File: src/rtl/panda_pkg.sv
// Shared register-file constants and types for the Panda pipeline.
package panda_pkg;

    localparam int REG_ADDR_W = 5;
    localparam int NUM_REGS   = 32;

    typedef logic [REG_ADDR_W-1:0] reg_addr_t;

endpackage

File: src/rtl/panda_scoreboard.sv
// Register scoreboard: tracks registers owned by long-latency ops (loads, mul/div)
// and holds the instruction in ID on RAW/WAW hazards against them or on full capacity.
module panda_scoreboard
    import panda_pkg::*;
#(
    parameter int MAX_OUTSTANDING = 4
) (
    input  logic                                 clk_i,
    input  logic                                 rst_ni,
    input  logic                                 issue_valid_i,
    input  logic [4:0]                           issue_rd_addr_i,
    input  logic                                 issue_rd_we_i,
    input  logic                                 issue_long_i,
    input  logic [4:0]                           rs1_addr_i,
    input  logic [4:0]                           rs2_addr_i,
    input  logic                                 rs1_used_i,
    input  logic                                 rs2_used_i,
    input  logic                                 wb_valid_i,
    input  logic [4:0]                           wb_rd_addr_i,
    output logic                                 stall_o,
    output logic [31:0]                          pending_o,
    output logic [$clog2(MAX_OUTSTANDING+1)-1:0] outstanding_o,
    output logic                                 full_o
);

    localparam int CNT_W = $clog2(MAX_OUTSTANDING + 1);

    // Interface semantics: issue_valid_i is a one-cycle strobe, high only when the
    // ID instruction actually moves to EX (upstream already gated it with ~stall_o);
    // wb_valid_i is a one-cycle strobe per long-latency RF write. No backpressure.

    logic [NUM_REGS-1:0] r_pending;
    logic [NUM_REGS-1:0] w_pending_nxt;
    logic [CNT_W-1:0]    r_count;
    logic [CNT_W-1:0]    w_count_nxt;
    reg_addr_t           w_issue_rd;
    reg_addr_t           w_wb_rd;
    logic                w_full;
    logic                w_mark_req;
    logic                w_mark;
    logic                w_clear;
    logic                w_raw1;
    logic                w_raw2;
    logic                w_waw;
    logic                w_cap;

    assign w_issue_rd = issue_rd_addr_i;
    assign w_wb_rd    = wb_rd_addr_i;

    always_comb begin
        w_full     = (r_count == CNT_W'(MAX_OUTSTANDING));
        w_mark_req = issue_valid_i & issue_rd_we_i & issue_long_i & (w_issue_rd != '0);
        w_mark     = w_mark_req & ~w_full;
        w_clear    = wb_valid_i & (w_wb_rd != '0) & r_pending[w_wb_rd];
    end

    // Clear is applied before mark so a same-register collision leaves the bit set.
    always_comb begin
        w_pending_nxt = r_pending;
        if (w_clear) begin
            w_pending_nxt[w_wb_rd] = 1'b0;
        end
        if (w_mark) begin
            w_pending_nxt[w_issue_rd] = 1'b1;
        end
        w_pending_nxt[0] = 1'b0;

        w_count_nxt = r_count;
        case ({w_mark, w_clear})
            2'b10:   w_count_nxt = r_count + CNT_W'(1);
            2'b01:   w_count_nxt = r_count - CNT_W'(1);
            default: w_count_nxt = r_count;
        endcase
    end

    always_ff @(posedge clk_i or negedge rst_ni) begin
        if (!rst_ni) begin
            r_pending <= '0;
            r_count   <= '0;
        end else begin
            r_pending <= w_pending_nxt;
            r_count   <= w_count_nxt;
        end
    end

    // Hazards are judged from registered state only; a writeback this cycle does not release.
    always_comb begin
        w_raw1  = rs1_used_i & (rs1_addr_i != '0) & r_pending[rs1_addr_i];
        w_raw2  = rs2_used_i & (rs2_addr_i != '0) & r_pending[rs2_addr_i];
        w_waw   = issue_rd_we_i & (w_issue_rd != '0) & r_pending[w_issue_rd];
        w_cap   = issue_long_i & issue_rd_we_i & (w_issue_rd != '0) & w_full;
        stall_o = w_raw1 | w_raw2 | w_waw | w_cap;
    end

    assign pending_o     = r_pending;
    assign outstanding_o = r_count;
    assign full_o        = w_full;

    a_clear_is_pending : assert property (@(posedge clk_i) disable iff (!rst_ni)
        wb_valid_i |-> ((wb_rd_addr_i != '0) && r_pending[wb_rd_addr_i]));

    a_mark_not_full : assert property (@(posedge clk_i) disable iff (!rst_ni)
        w_mark_req |-> !w_full);

endmodule
File: config.mk
export PLATFORM = asap7
export DESIGN_NAME = panda_scoreboard
export DESIGN_NICKNAME = d
export VERILOG_FILES = /design/src/rtl/panda_pkg.sv /design/src/rtl/panda_scoreboard.sv
export SDC_FILE = /design/constraint.sdc
export NUM_CORES = 1
export LEC_CHECK = 0
export BUFFER_PORTS_ARGS = -buffer_cell BUFx2_ASAP7_75t_R
export CAP_MARGIN = 20
export CORE_UTILIZATION = 62
export CORNER = TC
export DETAILED_ROUTE_END_ITERATION = 16
export MAX_ROUTING_LAYER = M5
export PLACE_DENSITY = 0.88
export REMOVE_ABC_BUFFERS = 1
export SETUP_SLACK_MARGIN = 50.0
export SLEW_MARGIN = 20
export SYNTH_ARGS = -nofsm -noshare
export SYNTH_HDL_FRONTEND = slang
export SYNTH_SLANG_ARGS = --single-unit
File: constraint.sdc
# times in ps, capacitances in fF
create_clock -name clk_i -period 1050 [get_ports clk_i]
set_clock_uncertainty 5 [all_clocks]
set_input_delay 210 -clock clk_i [delete_from_list [all_inputs] [get_ports clk_i]]
set_output_delay 210 -clock clk_i [all_outputs]
set_load 5 [all_outputs]
File: asap7_excerpts/config.mk
# From asap7/config.mk (excerpt)
# A value set with ?= is a default, which the design's own settings replace.
export DONT_USE_CELLS          = *x1p*_ASAP7* *xp*_ASAP7*
export DONT_USE_CELLS          += SDF* ICG*
export PLACE_DENSITY ?= 0.60
export MIN_ROUTING_LAYER       ?= M2
export MIN_CLK_ROUTING_LAYER   ?= M4
export MAX_ROUTING_LAYER       ?= M7
File: asap7_excerpts/tech.lef
# From asap7/lef/asap7_tech_1x_201209.lef (excerpt)
LAYER M2
  TYPE ROUTING ;
  DIRECTION HORIZONTAL ;
  WIDTH 0.018 ;
  PITCH 0.045 0.036 ;
END M2
LAYER M3
  TYPE ROUTING ;
  DIRECTION VERTICAL ;
  PITCH 0.036 ;
  WIDTH 0.018 ;
END M3
LAYER M4
  TYPE ROUTING ;
  DIRECTION HORIZONTAL ;
  PITCH 0.048 ;
  WIDTH 0.024 ;
END M4
LAYER M5
  TYPE ROUTING ;
  DIRECTION VERTICAL ;
  PITCH 0.048 ;
  WIDTH 0.024 ;
END M5
LAYER M6
  TYPE ROUTING ;
  DIRECTION HORIZONTAL ;
  PITCH 0.064 ;
  WIDTH 0.032 ;
END M6
LAYER M7
  TYPE ROUTING ;
  DIRECTION VERTICAL ;
  PITCH 0.064 ;
  WIDTH 0.032 ;
  TYPE ROUTING ;
  DIRECTION VERTICAL ;
END M7
# From asap7/lef/asap7sc7p5t_28_R_1x_220121a.lef (excerpt)
SITE asap7sc7p5t
  CLASS CORE ;
  SIZE 0.054 BY 0.270 ;
END asap7sc7p5t
File: asap7_excerpts/setRC.tcl
# From asap7/setRC.tcl (excerpt)
# Resistance in kohm and capacitance in fF, per um of wire. Final timing uses extracted values instead.
set_layer_rc -layer M2 -resistance 4.62311E-02 -capacitance 1.84542E-01
set_layer_rc -layer M3 -resistance 3.63251E-02 -capacitance 1.53955E-01
set_layer_rc -layer M4 -resistance 2.03083E-02 -capacitance 1.89434E-01
set_layer_rc -layer M5 -resistance 1.93005E-02 -capacitance 1.71593E-01
set_layer_rc -layer M6 -resistance 1.18619E-02 -capacitance 1.76146E-01
set_layer_rc -layer M7 -resistance 1.25311E-02 -capacitance 1.47030E-01
set_wire_rc -signal -resistance 3.23151E-02 -capacitance 1.73323E-01
set_wire_rc -clock -resistance 5.13971E-02 -capacitance 1.44549E-01
File: asap7_excerpts/cells.lib
/* Parts of the Liberty data used for synthesis and timing (excerpt, values as in the source). It
   holds, for a selection of cell families, the type with the most instances after synthesis of run
   1. Some cells of the worst setup path after layout of run 1 are included. Delay tables are given
   for some arcs of that path, cut to the rows and columns near its slews and loads. Of an arc's
   conditions, only those that set its delay on the path are kept. All files have the units and
   conditions of the first. Other cells, attributes and tables are omitted. */
/* asap7/lib/NLDM/asap7sc7p5t_AO_RVT_TT_nldm_211120.lib.gz */
library (asap7sc7p5t_AO_RVT_TT_nldm_211120) {
  delay_model : table_lookup;
  capacitive_load_unit (1,ff);
  leakage_power_unit : "1pW";
  time_unit : "1ps";
  voltage_unit : "1V";
  input_threshold_pct_fall : 50;
  input_threshold_pct_rise : 50;
  nom_temperature : 25;
  nom_voltage : 0.7;
  output_threshold_pct_fall : 50;
  output_threshold_pct_rise : 50;
  slew_lower_threshold_pct_fall : 10;
  slew_lower_threshold_pct_rise : 10;
  slew_upper_threshold_pct_fall : 90;
  slew_upper_threshold_pct_rise : 90;
  operating_conditions (PVT_0P7V_25C) {
    process : 1;
    temperature : 25;
    voltage : 0.7;
  }
  lu_table_template (delay_template_7x7_x1) {
    variable_1 : input_net_transition;
    variable_2 : total_output_net_capacitance;
  }
  cell (AO21x1_ASAP7_75t_R) {
    area : 0.08748;
    pin (Y) {
      direction : output;
      function : "(A1 * A2) + (B)";
      timing () {
        related_pin : "B";
        timing_sense : positive_unate;
        timing_type : combinational;
        when : "(!A1 * A2)";
        cell_fall (delay_template_7x7_x1) {
          index_1 ("5, 10, 20");
          index_2 ("0.72, 1.44, 2.88");
          values ( \
            "20.81, 23.8612, 29.1279", \
            "22.0584, 25.1099, 30.3734", \
            "24.6174, 27.6486, 32.9208" \
          );
        }
      }
    }
    pin (A1) {
      direction : input;
      capacitance : 0.556025;
    }
    pin (A2) {
      direction : input;
      capacitance : 0.57002;
    }
    pin (B) {
      direction : input;
      capacitance : 0.570737;
    }
  }
  cell (AO221x1_ASAP7_75t_R) {
    area : 0.1458;
    pin (Y) {
      direction : output;
      function : "(A1 * A2) + (B1 * B2) + (C)";
      timing () {
        related_pin : "A2";
        timing_sense : positive_unate;
        timing_type : combinational;
        when : "(A1 * B1 * !B2 * !C)";
        cell_fall (delay_template_7x7_x1) {
          index_1 ("5, 10, 20");
          index_2 ("0.72, 1.44, 2.88");
          values ( \
            "29.4369, 33.0056, 38.9583", \
            "30.7324, 34.3262, 40.2662", \
            "32.96, 36.5586, 42.5101" \
          );
        }
      }
    }
    pin (A1) {
      direction : input;
      capacitance : 0.47191;
    }
    pin (A2) {
      direction : input;
      capacitance : 0.437606;
    }
    pin (B1) {
      direction : input;
      capacitance : 0.517836;
    }
    pin (B2) {
      direction : input;
      capacitance : 0.484954;
    }
    pin (C) {
      direction : input;
      capacitance : 0.481658;
    }
  }
}
/* asap7/lib/NLDM/asap7sc7p5t_INVBUF_RVT_TT_nldm_220122.lib.gz */
library (asap7sc7p5t_INVBUF_RVT_TT_nldm_211120) {
  lu_table_template (delay_template_7x7_x1) {
    variable_1 : input_net_transition;
    variable_2 : total_output_net_capacitance;
  }
  cell (BUFx2_ASAP7_75t_R) {
    area : 0.0729;
    pin (Y) {
      direction : output;
      function : "A";
      timing () {
        related_pin : "A";
        timing_sense : positive_unate;
        timing_type : combinational;
        cell_rise (delay_template_7x7_x1) {
          index_1 ("5, 10");
          index_2 ("11.52, 23.04, 46.08, 92.16");
          values ( \
            "38.1179, 60.9729, 106.576, 197.685", \
            "39.8884, 62.7182, 108.327, 199.436" \
          );
        }
      }
    }
    pin (A) {
      direction : input;
      capacitance : 0.534279;
    }
  }
  cell (INVx1_ASAP7_75t_R) {
    area : 0.04374;
    leakage_power () {
      value : 51.1588;
    }
    pin (Y) {
      direction : output;
      function : "!A";
    }
    pin (A) {
      direction : input;
      capacitance : 0.619928;
    }
  }
}
/* asap7/lib/NLDM/asap7sc7p5t_OA_RVT_TT_nldm_211120.lib.gz */
library (asap7sc7p5t_OA_RVT_TT_nldm_211120) {
  lu_table_template (delay_template_7x7_x1) {
    variable_1 : input_net_transition;
    variable_2 : total_output_net_capacitance;
  }
  cell (OA211x2_ASAP7_75t_R) {
    area : 0.11664;
    leakage_power () {
      value : 158.446;
    }
    pin (Y) {
      direction : output;
      function : "(A1 * B * C) + (A2 * B * C)";
      timing () {
        related_pin : "B";
        timing_sense : positive_unate;
        timing_type : combinational;
        when : "(A1 * A2 * C)";
        cell_fall (delay_template_7x7_x1) {
          index_1 ("10, 20, 40, 80");
          index_2 ("1.44, 2.88, 5.76");
          values ( \
            "36.8354, 40.8781, 47.2683", \
            "40.1358, 44.159, 50.5925", \
            "47.7278, 51.6978, 58.1822", \
            "61.6576, 65.7377, 72.195" \
          );
        }
      }
    }
    pin (A1) {
      direction : input;
      capacitance : 0.488092;
    }
    pin (A2) {
      direction : input;
      capacitance : 0.516908;
    }
    pin (B) {
      direction : input;
      capacitance : 0.393812;
    }
    pin (C) {
      direction : input;
      capacitance : 0.404454;
    }
  }
}
/* asap7/lib/NLDM/asap7sc7p5t_SIMPLE_RVT_TT_nldm_211120.lib.gz */
library (asap7sc7p5t_SIMPLE_RVT_TT_nldm_211120) {
  lu_table_template (delay_template_7x7_x1) {
    variable_1 : input_net_transition;
    variable_2 : total_output_net_capacitance;
  }
  cell (NAND2x1_ASAP7_75t_R) {
    area : 0.08748;
    leakage_power () {
      value : 91.2355;
    }
    pin (Y) {
      direction : output;
      function : "(!A) + (!B)";
      timing () {
        related_pin : "A";
        timing_sense : negative_unate;
        timing_type : combinational;
        cell_fall (delay_template_7x7_x1) {
          index_1 ("80, 160, 320");
          index_2 ("0.72, 1.44");
          values ( \
            "16.2852, 20.5129", \
            "19.0939, 25.0875", \
            "19.7212, 28.5903" \
          );
        }
      }
    }
    pin (A) {
      direction : input;
      capacitance : 0.990183;
    }
    pin (B) {
      direction : input;
      capacitance : 0.990331;
    }
  }
  cell (OR4x1_ASAP7_75t_R) {
    area : 0.10206;
    pin (Y) {
      direction : output;
      function : "(A) + (B) + (C) + (D)";
      timing () {
        related_pin : "D";
        timing_sense : positive_unate;
        timing_type : combinational;
        cell_fall (delay_template_7x7_x1) {
          index_1 ("5, 10");
          index_2 ("0.72, 1.44");
          values ( \
            "36.674, 40.7448", \
            "37.6846, 41.7428" \
          );
        }
      }
    }
    pin (A) {
      direction : input;
      capacitance : 0.596175;
    }
    pin (B) {
      direction : input;
      capacitance : 0.551855;
    }
    pin (C) {
      direction : input;
      capacitance : 0.547777;
    }
    pin (D) {
      direction : input;
      capacitance : 0.567232;
    }
  }
}
# The excerpt's cells in the synthesized netlist of run 1
synth_cells_by_type:
  columns: ["cell", "n", "total_area_um2"]
  rows:
  - ["INVx1", 54, 2.362]
  - ["NAND2x1", 53, 4.636]
  - ["OA211x2", 44, 5.132]
  - ["BUFx2", 30, 2.187]
  - ["AO21x1", 19, 1.662]
  - ["OR4x1", 3, 0.306]
  - ["AO221x1", 1, 0.146]
  - ["types not in the excerpt (23)", 229, 33.374]
  - ["total", 433, 49.805]

# Slew, load and delay along the final worst setup path of run 1
# Extracted parasitics: loads include the wires, and delays are computed at the effective capacitance, not at the whole load.
layout_path_start:
  kind: "input to output"
  port_arrival_ps: 210.0
layout_path_arcs:
  columns: ["cell", "arc", "edges", "wire_delay_in_ps", "in_slew_ps", "load_cap_fF", "cell_delay_ps"]
  rows:
  - ["BUFx2", "A->Y", "rise->rise", 0.0, 0.1, 26.77, 59.2]
  - ["NAND2x1", "A->Y", "rise->fall", 11.6, 137.3, 0.49, 16.5]
  - ["OA211x2", "B->Y", "fall->fall", 0.0, 20.1, 0.61, 37.8]
  - ["OA21x2", "A1->Y", "fall->fall", 0.0, 13.3, 0.65, 24.0]
  - ["AO21x1", "B->Y", "fall->fall", 0.0, 8.6, 0.60, 21.2]
  - ["OR4x1", "D->Y", "fall->fall", 0.0, 9.0, 0.81, 38.0]
  - ["AO21x1", "B->Y", "fall->fall", 0.1, 14.5, 0.97, 24.2]
  - ["AO221x1", "A2->Y", "fall->fall", 0.1, 11.8, 0.59, 30.5]
  - ["BUFx2", "A->Y", "fall->fall", 0.0, 11.1, 5.17, 27.5]
layout_capture:
  t_arrival_ps: 501.6
  t_required_ps: 835.0
  path_slack_ps: 333.4

==> results of run 1 <==
==> cell usage after synthesis, drive strengths merged <==
cell,number,area share
DFFASRHQN,34,0.26
NAND2,53,0.093
INV,54,0.047
OAI21,4,0.0094
BUF,40,0.071
AND3,40,0.070
NOR2,16,0.028
AO21,19,0.033
OR2,3,0.0053
AND2,11,0.020
AO32,7,0.016
OR3,29,0.051
AND5,1,0.0023
OA21,21,0.043
OAI22,30,0.088
AO221,1,0.0029
AND4,15,0.031
TIEHI,1,0.00088
OA211,44,0.10
TIELO,1,0.00088
OR5,3,0.0070
XNOR2,3,0.010
OR4,3,0.0061
==> worst register-to-register path, stage delays in order, from the launching register on <==
cell and delay (ps):
DFFASRHQNx1 92, NOR2x1 20, AO21x1 29, AO32x1 32, OR5x1 64, OA21x2 65
AND4x2 54, OAI22x1 13
==> power by group <==
group,internal [mW],switching (mW)
Sequential,0.0530,0.0206
Clock,0.0129,0.0130
Combinational,0.0450,0.0625
==> cell type report <==
cell class	instances	area, µm²
Multi-Input combinational cell	303	30.9
Fill cell	439	22.0
Clock buffer	8	0.816
Inverter	54	2.36
Tap cell	64	1.87
Timing Repair Buffer	63	4.59
Tie cell	35	1.53
Sequential cell	34	12.9
==> logic make-up (layout without fill, tap and decap cells) <==
| group | Yosys count | after routing | share of synthesized area |
|---|---|---|---|
| compound gates | 126 | 126 | 0.296 |
| flops | 34 | 34 | 0.259 |
| xor+xnor | 3 | 3 | 0.00995 |
| other cells | 2 | 35 | 0.00176 |
| simple gates | 174 | 174 | 0.315 |
| buf+inv | 94 | 125 | 0.119 |
==> sequential cells by signal, indices dropped and copies added, names as in the netlist <==
name and flops:
pending_o 31, outstanding_o 3
==> metrics by stage <==
step                      utilization  power, mW  worst slack, ps  hold WS, ps  cell area, µm²
after floorplan                     -      0.150              410         50.1            47.7
after global placement          0.703      0.180              343         51.9            54.2
after detailed placement        0.703      0.181              339         52.4            54.2
after CTS                       0.714      0.206              340         50.8            55.0
after global routing            0.714      0.213              330         52.0            55.0
final                           0.714      0.207              333         50.9            55.0
==> cells in the final DEF, fill, tap and decap left out, drive strengths merged, types with 3 or more instances in the layout <==
cell       instances
TIEHI             34
INV               54
OA21              21
DFFASRHQN         34
OR5                3
AND3              40
AND2              11
BUF               71
OR3               29
OAI22             30
OA211             44
OAI21              4
OR2                3
OR4                3
AND4              15
AO32               7
NAND2             53
AO21              19
XNOR2              3
NOR2              16
==> worst paths after layout <==
path	to	slack (ps)
worst max-delay path	stall_o	333
worst min-delay path	pending_o[24]	51
worst max register to register	pending_o[23]	659
worst min register to register	pending_o[24]	51
max in group asynchronous	pending_o[26]	828
min in group asynchronous	outstanding_o[1]	174
==> layer usage <==
layer,track usage,up-vias
M1,-,1624
M2,0.287,2342
M3,0.257,461
M4,0.0209,56
M5,0.0397,0
M6,-,0
M7,-,-
==> impl_metrics.toml, run 1 <==
[routing]
viasPerCell = 7.99
firstDrtPassIters = 4
wire_per_inst_um = 2.25
wl_m2_um = 400
route.m4.wl_um = 182
routed.top_layer = "M5"
drtIter0Drc = 160
vias = 4483
antenna_left = 0
wl_m3_um = 626
drt_wl_total_um = 1260
drc = 0

[status]
status = "completed"

[grt]
grt_max_degree = 42
grt_pass1_vias = 3879
grt_usage = 0.162
grt_pass1_wl_um = 1950
overflow = 0

[placement]
numPortBuffers = 63
hpwl_um = 959
dp.cells = 553
gp_congestion = 0.697

[timing]
rsz0062_at_grt = "no"
setup_violations = 0
relSlewSlack = 0.457
max_freq_mhz = 1400
period_needed_ps = 717
min_period_over_period = 0.682
finalMaxSlewViolations = 0
setup_tns_ps = 0
hold_viol_final = 0
worst_slew_pin_slew_ps = 174

[power]
vdd_ir_drop_max_v = 0.000936
powerDensity_mw_per_mm2 = 3770
p_leak_nw = 38.0

[worst_setup_path]
reg2reg_from = "pending_o[21]"
critPathKind = "in2out"
worstPathArrival_ps = 502
cp-startpoint = "issue_rd_addr_i[0]"
path_cells = "BUFx2, NAND2x1, OA211x2, OA21x2, AO21x1, OR4x1, AO21x1, AO221x1, BUFx2"
critPathMaxFanout = 33
reg2reg_depth = 7
cpLargestDelayFamily = "compound AO/OA/AOI/OAI gates"
slowest_delay_ps = 59
worst-path-buf-inv = 2
critical_path_required_ps = 835
critPathSlowestCell = "BUFx2"
critPathCaptureType = "primary output"
cp-start-kind = "primary input"
cp.depth = 9

[cts]
cts-hold-fix-buffers = 0
cts.sinks = 34
root_buffer = "BUFx2"
cts.path.max_buffers = 2
cts_setup_buffers = 0
cts_inserted_buffers = 5
clk_latency_ps = 52
cts_max_level = 2
clkSlewWorstSetupHoldPaths_ps = 32
tritoncts = "done"
cts_resized = 0

[floorplanning]
ios = 65
rows = 32
start_util = 0.647
coreArea_um2 = 77.0
fp.dieH_um = 11.0
die_x_um = 11.0
die-area_um2 = 120

[yosys]
yosysWarnings = 1
synth-seq-area-share = 0.259
synth_cell_types = 30
postSynthAreaPerCell_um2 = 0.115
synth_area_um2 = 49.8
syn_inst = 433
synth-seq-cells = 34

[cells_and_area]
syn2layout_area_growth_pct = 10.4
num-nets-final = 524
drive_gt1_frac = 0.308
antenna_cells = 0
final_cells = 561

[run]
maxCapViolCount = 0

[min_path]
hold_path_depth = 1
min-delay-start = "pending_o[24]"
min_path_type = "reg2reg"
Note: power is estimated with default switching activity, not from simulation.
==> inputs of run 2 (changes only) <==
--- a/config.mk
+++ b/config.mk
@@ -5,13 +5,14 @@
 export SDC_FILE = /design/constraint.sdc
 export NUM_CORES = 1
 export LEC_CHECK = 0
+export ABC_AREA = 1
 export BUFFER_PORTS_ARGS = -buffer_cell BUFx2_ASAP7_75t_R
 export CAP_MARGIN = 20
-export CORE_UTILIZATION = 62
+export CORE_UTILIZATION = 59
 export CORNER = TC
 export DETAILED_ROUTE_END_ITERATION = 16
 export MAX_ROUTING_LAYER = M5
-export PLACE_DENSITY = 0.88
+export PLACE_DENSITY = 0.83
 export REMOVE_ABC_BUFFERS = 1
 export SETUP_SLACK_MARGIN = 50.0
 export SLEW_MARGIN = 20
==> constraint.sdc (replaced) <==
# times in ps, capacitances in fF
create_clock -name clk_i -period 740 [get_ports clk_i]
set_clock_uncertainty 5 [all_clocks]
set_input_delay 148 -clock clk_i [delete_from_list [all_inputs] [get_ports clk_i]]
set_output_delay 148 -clock clk_i [all_outputs]
set_load 5 [all_outputs]
==> run 2 against run 1 <==
Worst setup slack got worse by 170 ps. Routed wire length grew 21%. Worst hold slack improved by 13 ps. Sequential cell count unchanged. First-iteration DRC count decreased by 34%. Cell area up 18%. Clock power up 4%. Sequential share of layout area down 3.6 points. Final cell count is 20% higher. Critical path depth is 1 higher. Largest power group unchanged.
==> impl_metrics.toml, run 2 <==
[cts]
cts_setup_buffers = 0
cts_resized = 0
cts_inserted_buffers = 5
cts-hold-fix-buffers = 0
clkSlewWorstSetupHoldPaths_ps = 32
cts.path.max_buffers = 2
cts.sinks = 34
clk_latency_ps = 52
cts_max_level = 2
root_buffer = "BUFx2"
tritoncts = "done"

[floorplanning]
die-area_um2 = 143
ios = 65
start_util = 0.608
fp.dieH_um = 11.9
die_x_um = 11.9
coreArea_um2 = 96.1
rows = 36

[grt]
overflow = 0
grt_pass1_vias = 4571
grt_max_degree = 35
grt_usage = 0.174
grt_pass1_wl_um = 2360

[timing]
max_freq_mhz = 1730
min_period_over_period = 0.781
worst_slew_pin_slew_ps = 166
hold_viol_final = 0
finalMaxSlewViolations = 0
relSlewSlack = 0.483
rsz0062_at_grt = "no"
setup_tns_ps = 0
period_needed_ps = 578
whs_ps = 64.3
setup_violations = 0

[worst_setup_path]
reg2reg_slack_ps = 372
worst-path-buf-inv = 3
critPathMaxFanout = 14
critical_path_required_ps = 587
reg2reg_depth = 12
critPathKind = "in2out"
cp-startpoint = "rs2_addr_i[0]"
cpLargestDelayFamily = "buffers and inverters"
reg2reg_from = "pending_o[25]"
reg2reg_to = "outstanding_o[0]"
cp-start-kind = "primary input"
slowest_delay_ps = 51
worstPathArrival_ps = 425
path_cells = "BUFx2, INVx1, NOR2x1, AOI221x1, AO21x1, OA21x2, NAND2x1, NAND2x1, NAND3x1, BUFx2"
critPathSlowestCell = "INVx1"
critPathCaptureType = "primary output"

[cells_and_area]
multi_input_area_um2 = 39.0
antenna_cells = 0
layout_common_cells = "INVx1 (81), BUFx2 (70), AO21x1 (68)"
final_common_cell = "INVx1"
fill_cells = 568
num-nets-final = 631
largest_reg_flops = 31
drive_gt1_frac = 0.217
fin_util = 0.677
syn2layout_area_growth_pct = 11.3
ff_latch_area_um2 = 12.9

[min_path]
hold_end = "outstanding_o[1]"
min_path_type = "reg2reg"
hold_path_depth = 1
min-delay-start = "outstanding_o[1]"

[routing]
drt_wl_total_um = 1520
wl_m2_um = 481
wire_per_inst_um = 2.25
viasPerCell = 7.47
wl_m3_um = 769
drtIter0Drc = 106
route.m4.wl_um = 229
vias = 5042
drc = 0
firstDrtPassIters = 4
antenna_left = 0

[yosys]
netlist_top_cells_count = "INVx1 (81), AO21x1 (68), OAI21x1 (56), NAND2x1 (46), NOR2x1 (40)"
syn_inst = 515
synth-seq-area-share = 0.221
yosysTopAreaCell = "DFFASRHQNx1"
yosysWarnings = 1
synth_top_area_frac = 0.221
synth_area_um2 = 58.4
synth_cell_types = 34
synth-seq-cells = 34
synth_flop_cell = "DFFASRHQNx1"
async_flop_share = 1.00
postSynthAreaPerCell_um2 = 0.113
synthTopCellsByArea = "DFFASRHQNx1 (22%), OAI21x1 (11%), AO21x1 (10%), AOI21x1 (7.8%), NAND2x1 (6.9%)"
synth.most_common_cell = "INVx1"

[status]
status = "completed"

[power]
powerDensity_mw_per_mm2 = 4640
p_leak_nw = 43.5
vdd_ir_drop_max_v = 0.00135

[placement]
hpwl_um = 1210
numPortBuffers = 63
gp_congestion = 0.710

[run]
maxCapViolCount = 0
==> run 2: cell type report <==
cell class / count / area share
timing repair buffer: 66 / 0.0765
tie: 35 / 0.0235
inverter: 87 / 0.0619
multi-input combinational: 374 / 0.600
clock buffer: 7 / 0.00785
tap: 72 / 0.0323
sequential: 34 / 0.198
==> run 2: kinds of logic (layout without fill, tap and decap cells) <==
logic type	after synthesis	in the layout	share of synthesized area
DFF	34	34	0.221
buffers and inverters	105	160	0.110
xor gates and xnor gates	1	1	0.00300
AOI/OAI and AO/OA	203	203	0.388
other	2	35	0.00150
and+or+nand+nor	170	170	0.277
==> run 2: metrics by stage <==
stage	instances	area, µm²	worst slack (ps)	total power [mW]
final	675	65.0	162	0.302
after global routing	675	65.0	152	0.312
after CTS	675	65.0	167	0.301
after detailed placement	668	64.5	168	0.275
after global placement	666	64.2	169	0.272
after floorplan	530	57.4	256	0.230
==> run 2: how the worst max path moves through the flow <==
stage,to,cells past startpoint
floorplan,stall_o,9
global placement,stall_o,10
CTS,stall_o,10
detailed placement,stall_o,10
finish,stall_o,10
global route,stall_o,10
==> run 2: per-layer routing <==
| metal | vias up | global-route usage | share of wire |
|---|---|---|---|
| M3 | 446 | 0.284 | 0.51 |
| M7 | - | - | 0 |
| M4 | 50 | 0.0293 | 0.15 |
| M2 | 2684 | 0.306 | 0.32 |
| M5 | 0 | 0.0271 | 0.028 |
| M6 | 0 | - | 0 |
| M1 | 1862 | - | - |
==> run 2: power breakdown <==
group          internal, mW  switching (mW)
registers            0.0730          0.0245
clock network       0.00953          0.0175
logic                0.0621           0.115
==> inputs of run 3 (changes only) <==
--- a/config.mk
+++ b/config.mk
@@ -8,11 +8,11 @@
 export ABC_AREA = 1
 export BUFFER_PORTS_ARGS = -buffer_cell BUFx2_ASAP7_75t_R
 export CAP_MARGIN = 20
-export CORE_UTILIZATION = 59
+export CORE_UTILIZATION = 53
 export CORNER = TC
 export DETAILED_ROUTE_END_ITERATION = 16
 export MAX_ROUTING_LAYER = M5
-export PLACE_DENSITY = 0.83
+export PLACE_DENSITY = 0.79
 export REMOVE_ABC_BUFFERS = 1
 export SETUP_SLACK_MARGIN = 50.0
 export SLEW_MARGIN = 20
==> constraint.sdc (replaced) <==
# times in ps, capacitances in fF
create_clock -name clk_i -period 520 [get_ports clk_i]
set_clock_uncertainty 5 [all_clocks]
set_input_delay 104 -clock clk_i [delete_from_list [all_inputs] [get_ports clk_i]]
set_output_delay 104 -clock clk_i [all_outputs]
set_load 5 [all_outputs]
==> run 3 against run 2 <==
Combinational power is 42% higher. Sequential power is 41% higher. Die area is 9.4% higher. Largest power group unchanged. Sequential cell count stayed put. Clock power is 45% higher. Critical path depth stayed put. Worst hold slack better by 0.12 ps. Sequential share of layout area is 0.14 points lower. Core utilization is 6.5 points lower. Non-clock buffer count is 2 higher.
==> impl_metrics.toml, run 3 (synthesized netlist as in run 2, its figures left out) <==
[worst_setup_path]
reg2reg_to = "pending_o[7]"
critPathKind = "in2out"
worstPathArrival_ps = 344
reg2reg_from = "pending_o[19]"
critPathCaptureType = "primary output"
critical_path_required_ps = 411
reg2reg_slack_ps = 164
reg2reg_depth = 10
critPathMaxFanout = 14
cp-start-kind = "primary input"

[power]
p_leak_nw = 43.8
vdd_ir_drop_max_v = 0.00265
powerDensity_mw_per_mm2 = 6540
total_power_uw = 428

[floorplanning]
start_util = 0.546
coreArea_um2 = 107
ios = 65
die-area_um2 = 156
die_x_um = 12.5
rows = 38
fp.dieH_um = 12.5

[timing]
relSlewSlack = 0.494
period_needed_ps = 453
finalMaxSlewViolations = 0
setup_ws_ps = 66.6
hold_viol_final = 0
rsz0062_at_grt = "no"
max_freq_mhz = 2210
min_period_over_period = 0.872
whs_ps = 64.4
worst_slew_pin_slew_ps = 162
setup_tns_ps = 0
setup_violations = 0

[cells_and_area]
syn2layout_area_growth_pct = 12.1
num-nets-final = 633
antenna_cells = 0
layout_common_cells = "INVx1 (79), BUFx2 (70), AO21x1 (68)"
final_common_cell = "INVx1"
drive_gt1_frac = 0.226
largest_reg_flops = 31

[grt]
grt_pass1_wl_um = 2370
top_usage_layer = "M2"
grtUsagem3 = 0.244
grt_use_m4 = 0.0293
overflow = 0
grt_max_degree = 35
grt_usage = 0.159
grt_pass1_vias = 4627
m2_usage = 0.294

[cts]
cts_setup_buffers = 0
cts_inserted_buffers = 5
clkSlewWorstSetupHoldPaths_ps = 31
cts.path.max_buffers = 2
cts-hold-fix-buffers = 0
clk_latency_ps = 54
cts.sinks = 34
tritoncts = "done"
cts_max_level = 2
root_buffer = "BUFx2"

[routing]
drtIter0Drc = 142
vias = 5068
wl_m3_um = 733
wire_per_inst_um = 2.25
viasPerCell = 7.44
drt_wl_total_um = 1530
wl_m2_um = 530
firstDrtPassIters = 4
antenna_left = 0
route.m4.wl_um = 225
drc = 0

[placement]
gp_congestion = 0.703
hpwl_um = 1210
dp_slack_ps = 41.6
numPortBuffers = 63

[min_path]
min_path_type = "reg2reg"
hold_end = "outstanding_o[1]"
min-delay-start = "outstanding_o[1]"
hold_path_depth = 1

[status]
status = "completed"

[run]
maxCapViolCount = 0
## run 3: cell count changes in the layout (fill, tap and decap cells not counted)
cell | previous run | this run
INVx3 | 0 | 1
INVx1 | 81 | 79
BUFx3 | 1 | 3
NOR2x2 | 12 | 14
INVx2 | 3 | 4
NOR2x1 | 40 | 38
## run 3: routing by layer
| metal | part of all wire | vias to the layer above |
|---|---|---|
| M6 | 0 | 0 |
| M2 | 0.35 | 2719 |
| M1 | - | 1866 |
| M3 | 0.48 | 440 |
| M4 | 0.15 | 43 |
| M5 | 0.026 | 0 |
| M7 | 0 | - |
## run 3: power breakdown
group	internal [mW]	switching, mW
Combinational	0.0879	0.164
Sequential	0.104	0.0337
Clock	0.0135	0.0257
## run 3: repair_timing
item                       CTS  global route
cloned                       0             0
setup endpoints to repair    1             1
pin swaps                    0             0
resized for setup            1             4
## run 3: metrics by stage
stage,util,std cells,cell area [µm²]
after global placement,0.606,674,64.8
final,0.612,681,65.5
after global routing,0.612,681,65.5
after CTS,0.611,681,65.3
after detailed placement,0.606,674,64.8
after floorplan,-,530,57.4
## run 3: layout make-up
cell class                      count  area [µm²]
Timing Repair Buffer               68        5.15
Clock buffer                        7       0.510
Tie cell                           35        1.53
Inverter                           87        4.07
Multi-Input combinational cell    374        39.1
Fill cell                         639        41.5
Sequential cell                    34        12.9
Tap cell                           76        2.22
## run 3: how the worst max path moves through the flow
| stage | start | to | cells past startpoint |
|---|---|---|---|
| floorplan | wb_rd_addr_i[0] | outstanding_o[1] | 11 |
| global placement | rs2_addr_i[0] | stall_o | 10 |
| detailed placement | rs2_addr_i[0] | stall_o | 10 |
| CTS | rs1_addr_i[1] | stall_o | 11 |
| global route | rs2_addr_i[0] | stall_o | 10 |
| finish | rs2_addr_i[0] | stall_o | 10 |
## run 3: critical path, stage by stage
cell,delay [ps]
BUFx2,38
INVx3,28
NOR2x1,31
AOI221x1,20
AO21x1,27
OA21x2,24
NAND2x1,13
NAND2x1,13
NAND3x1,13
BUFx2,30
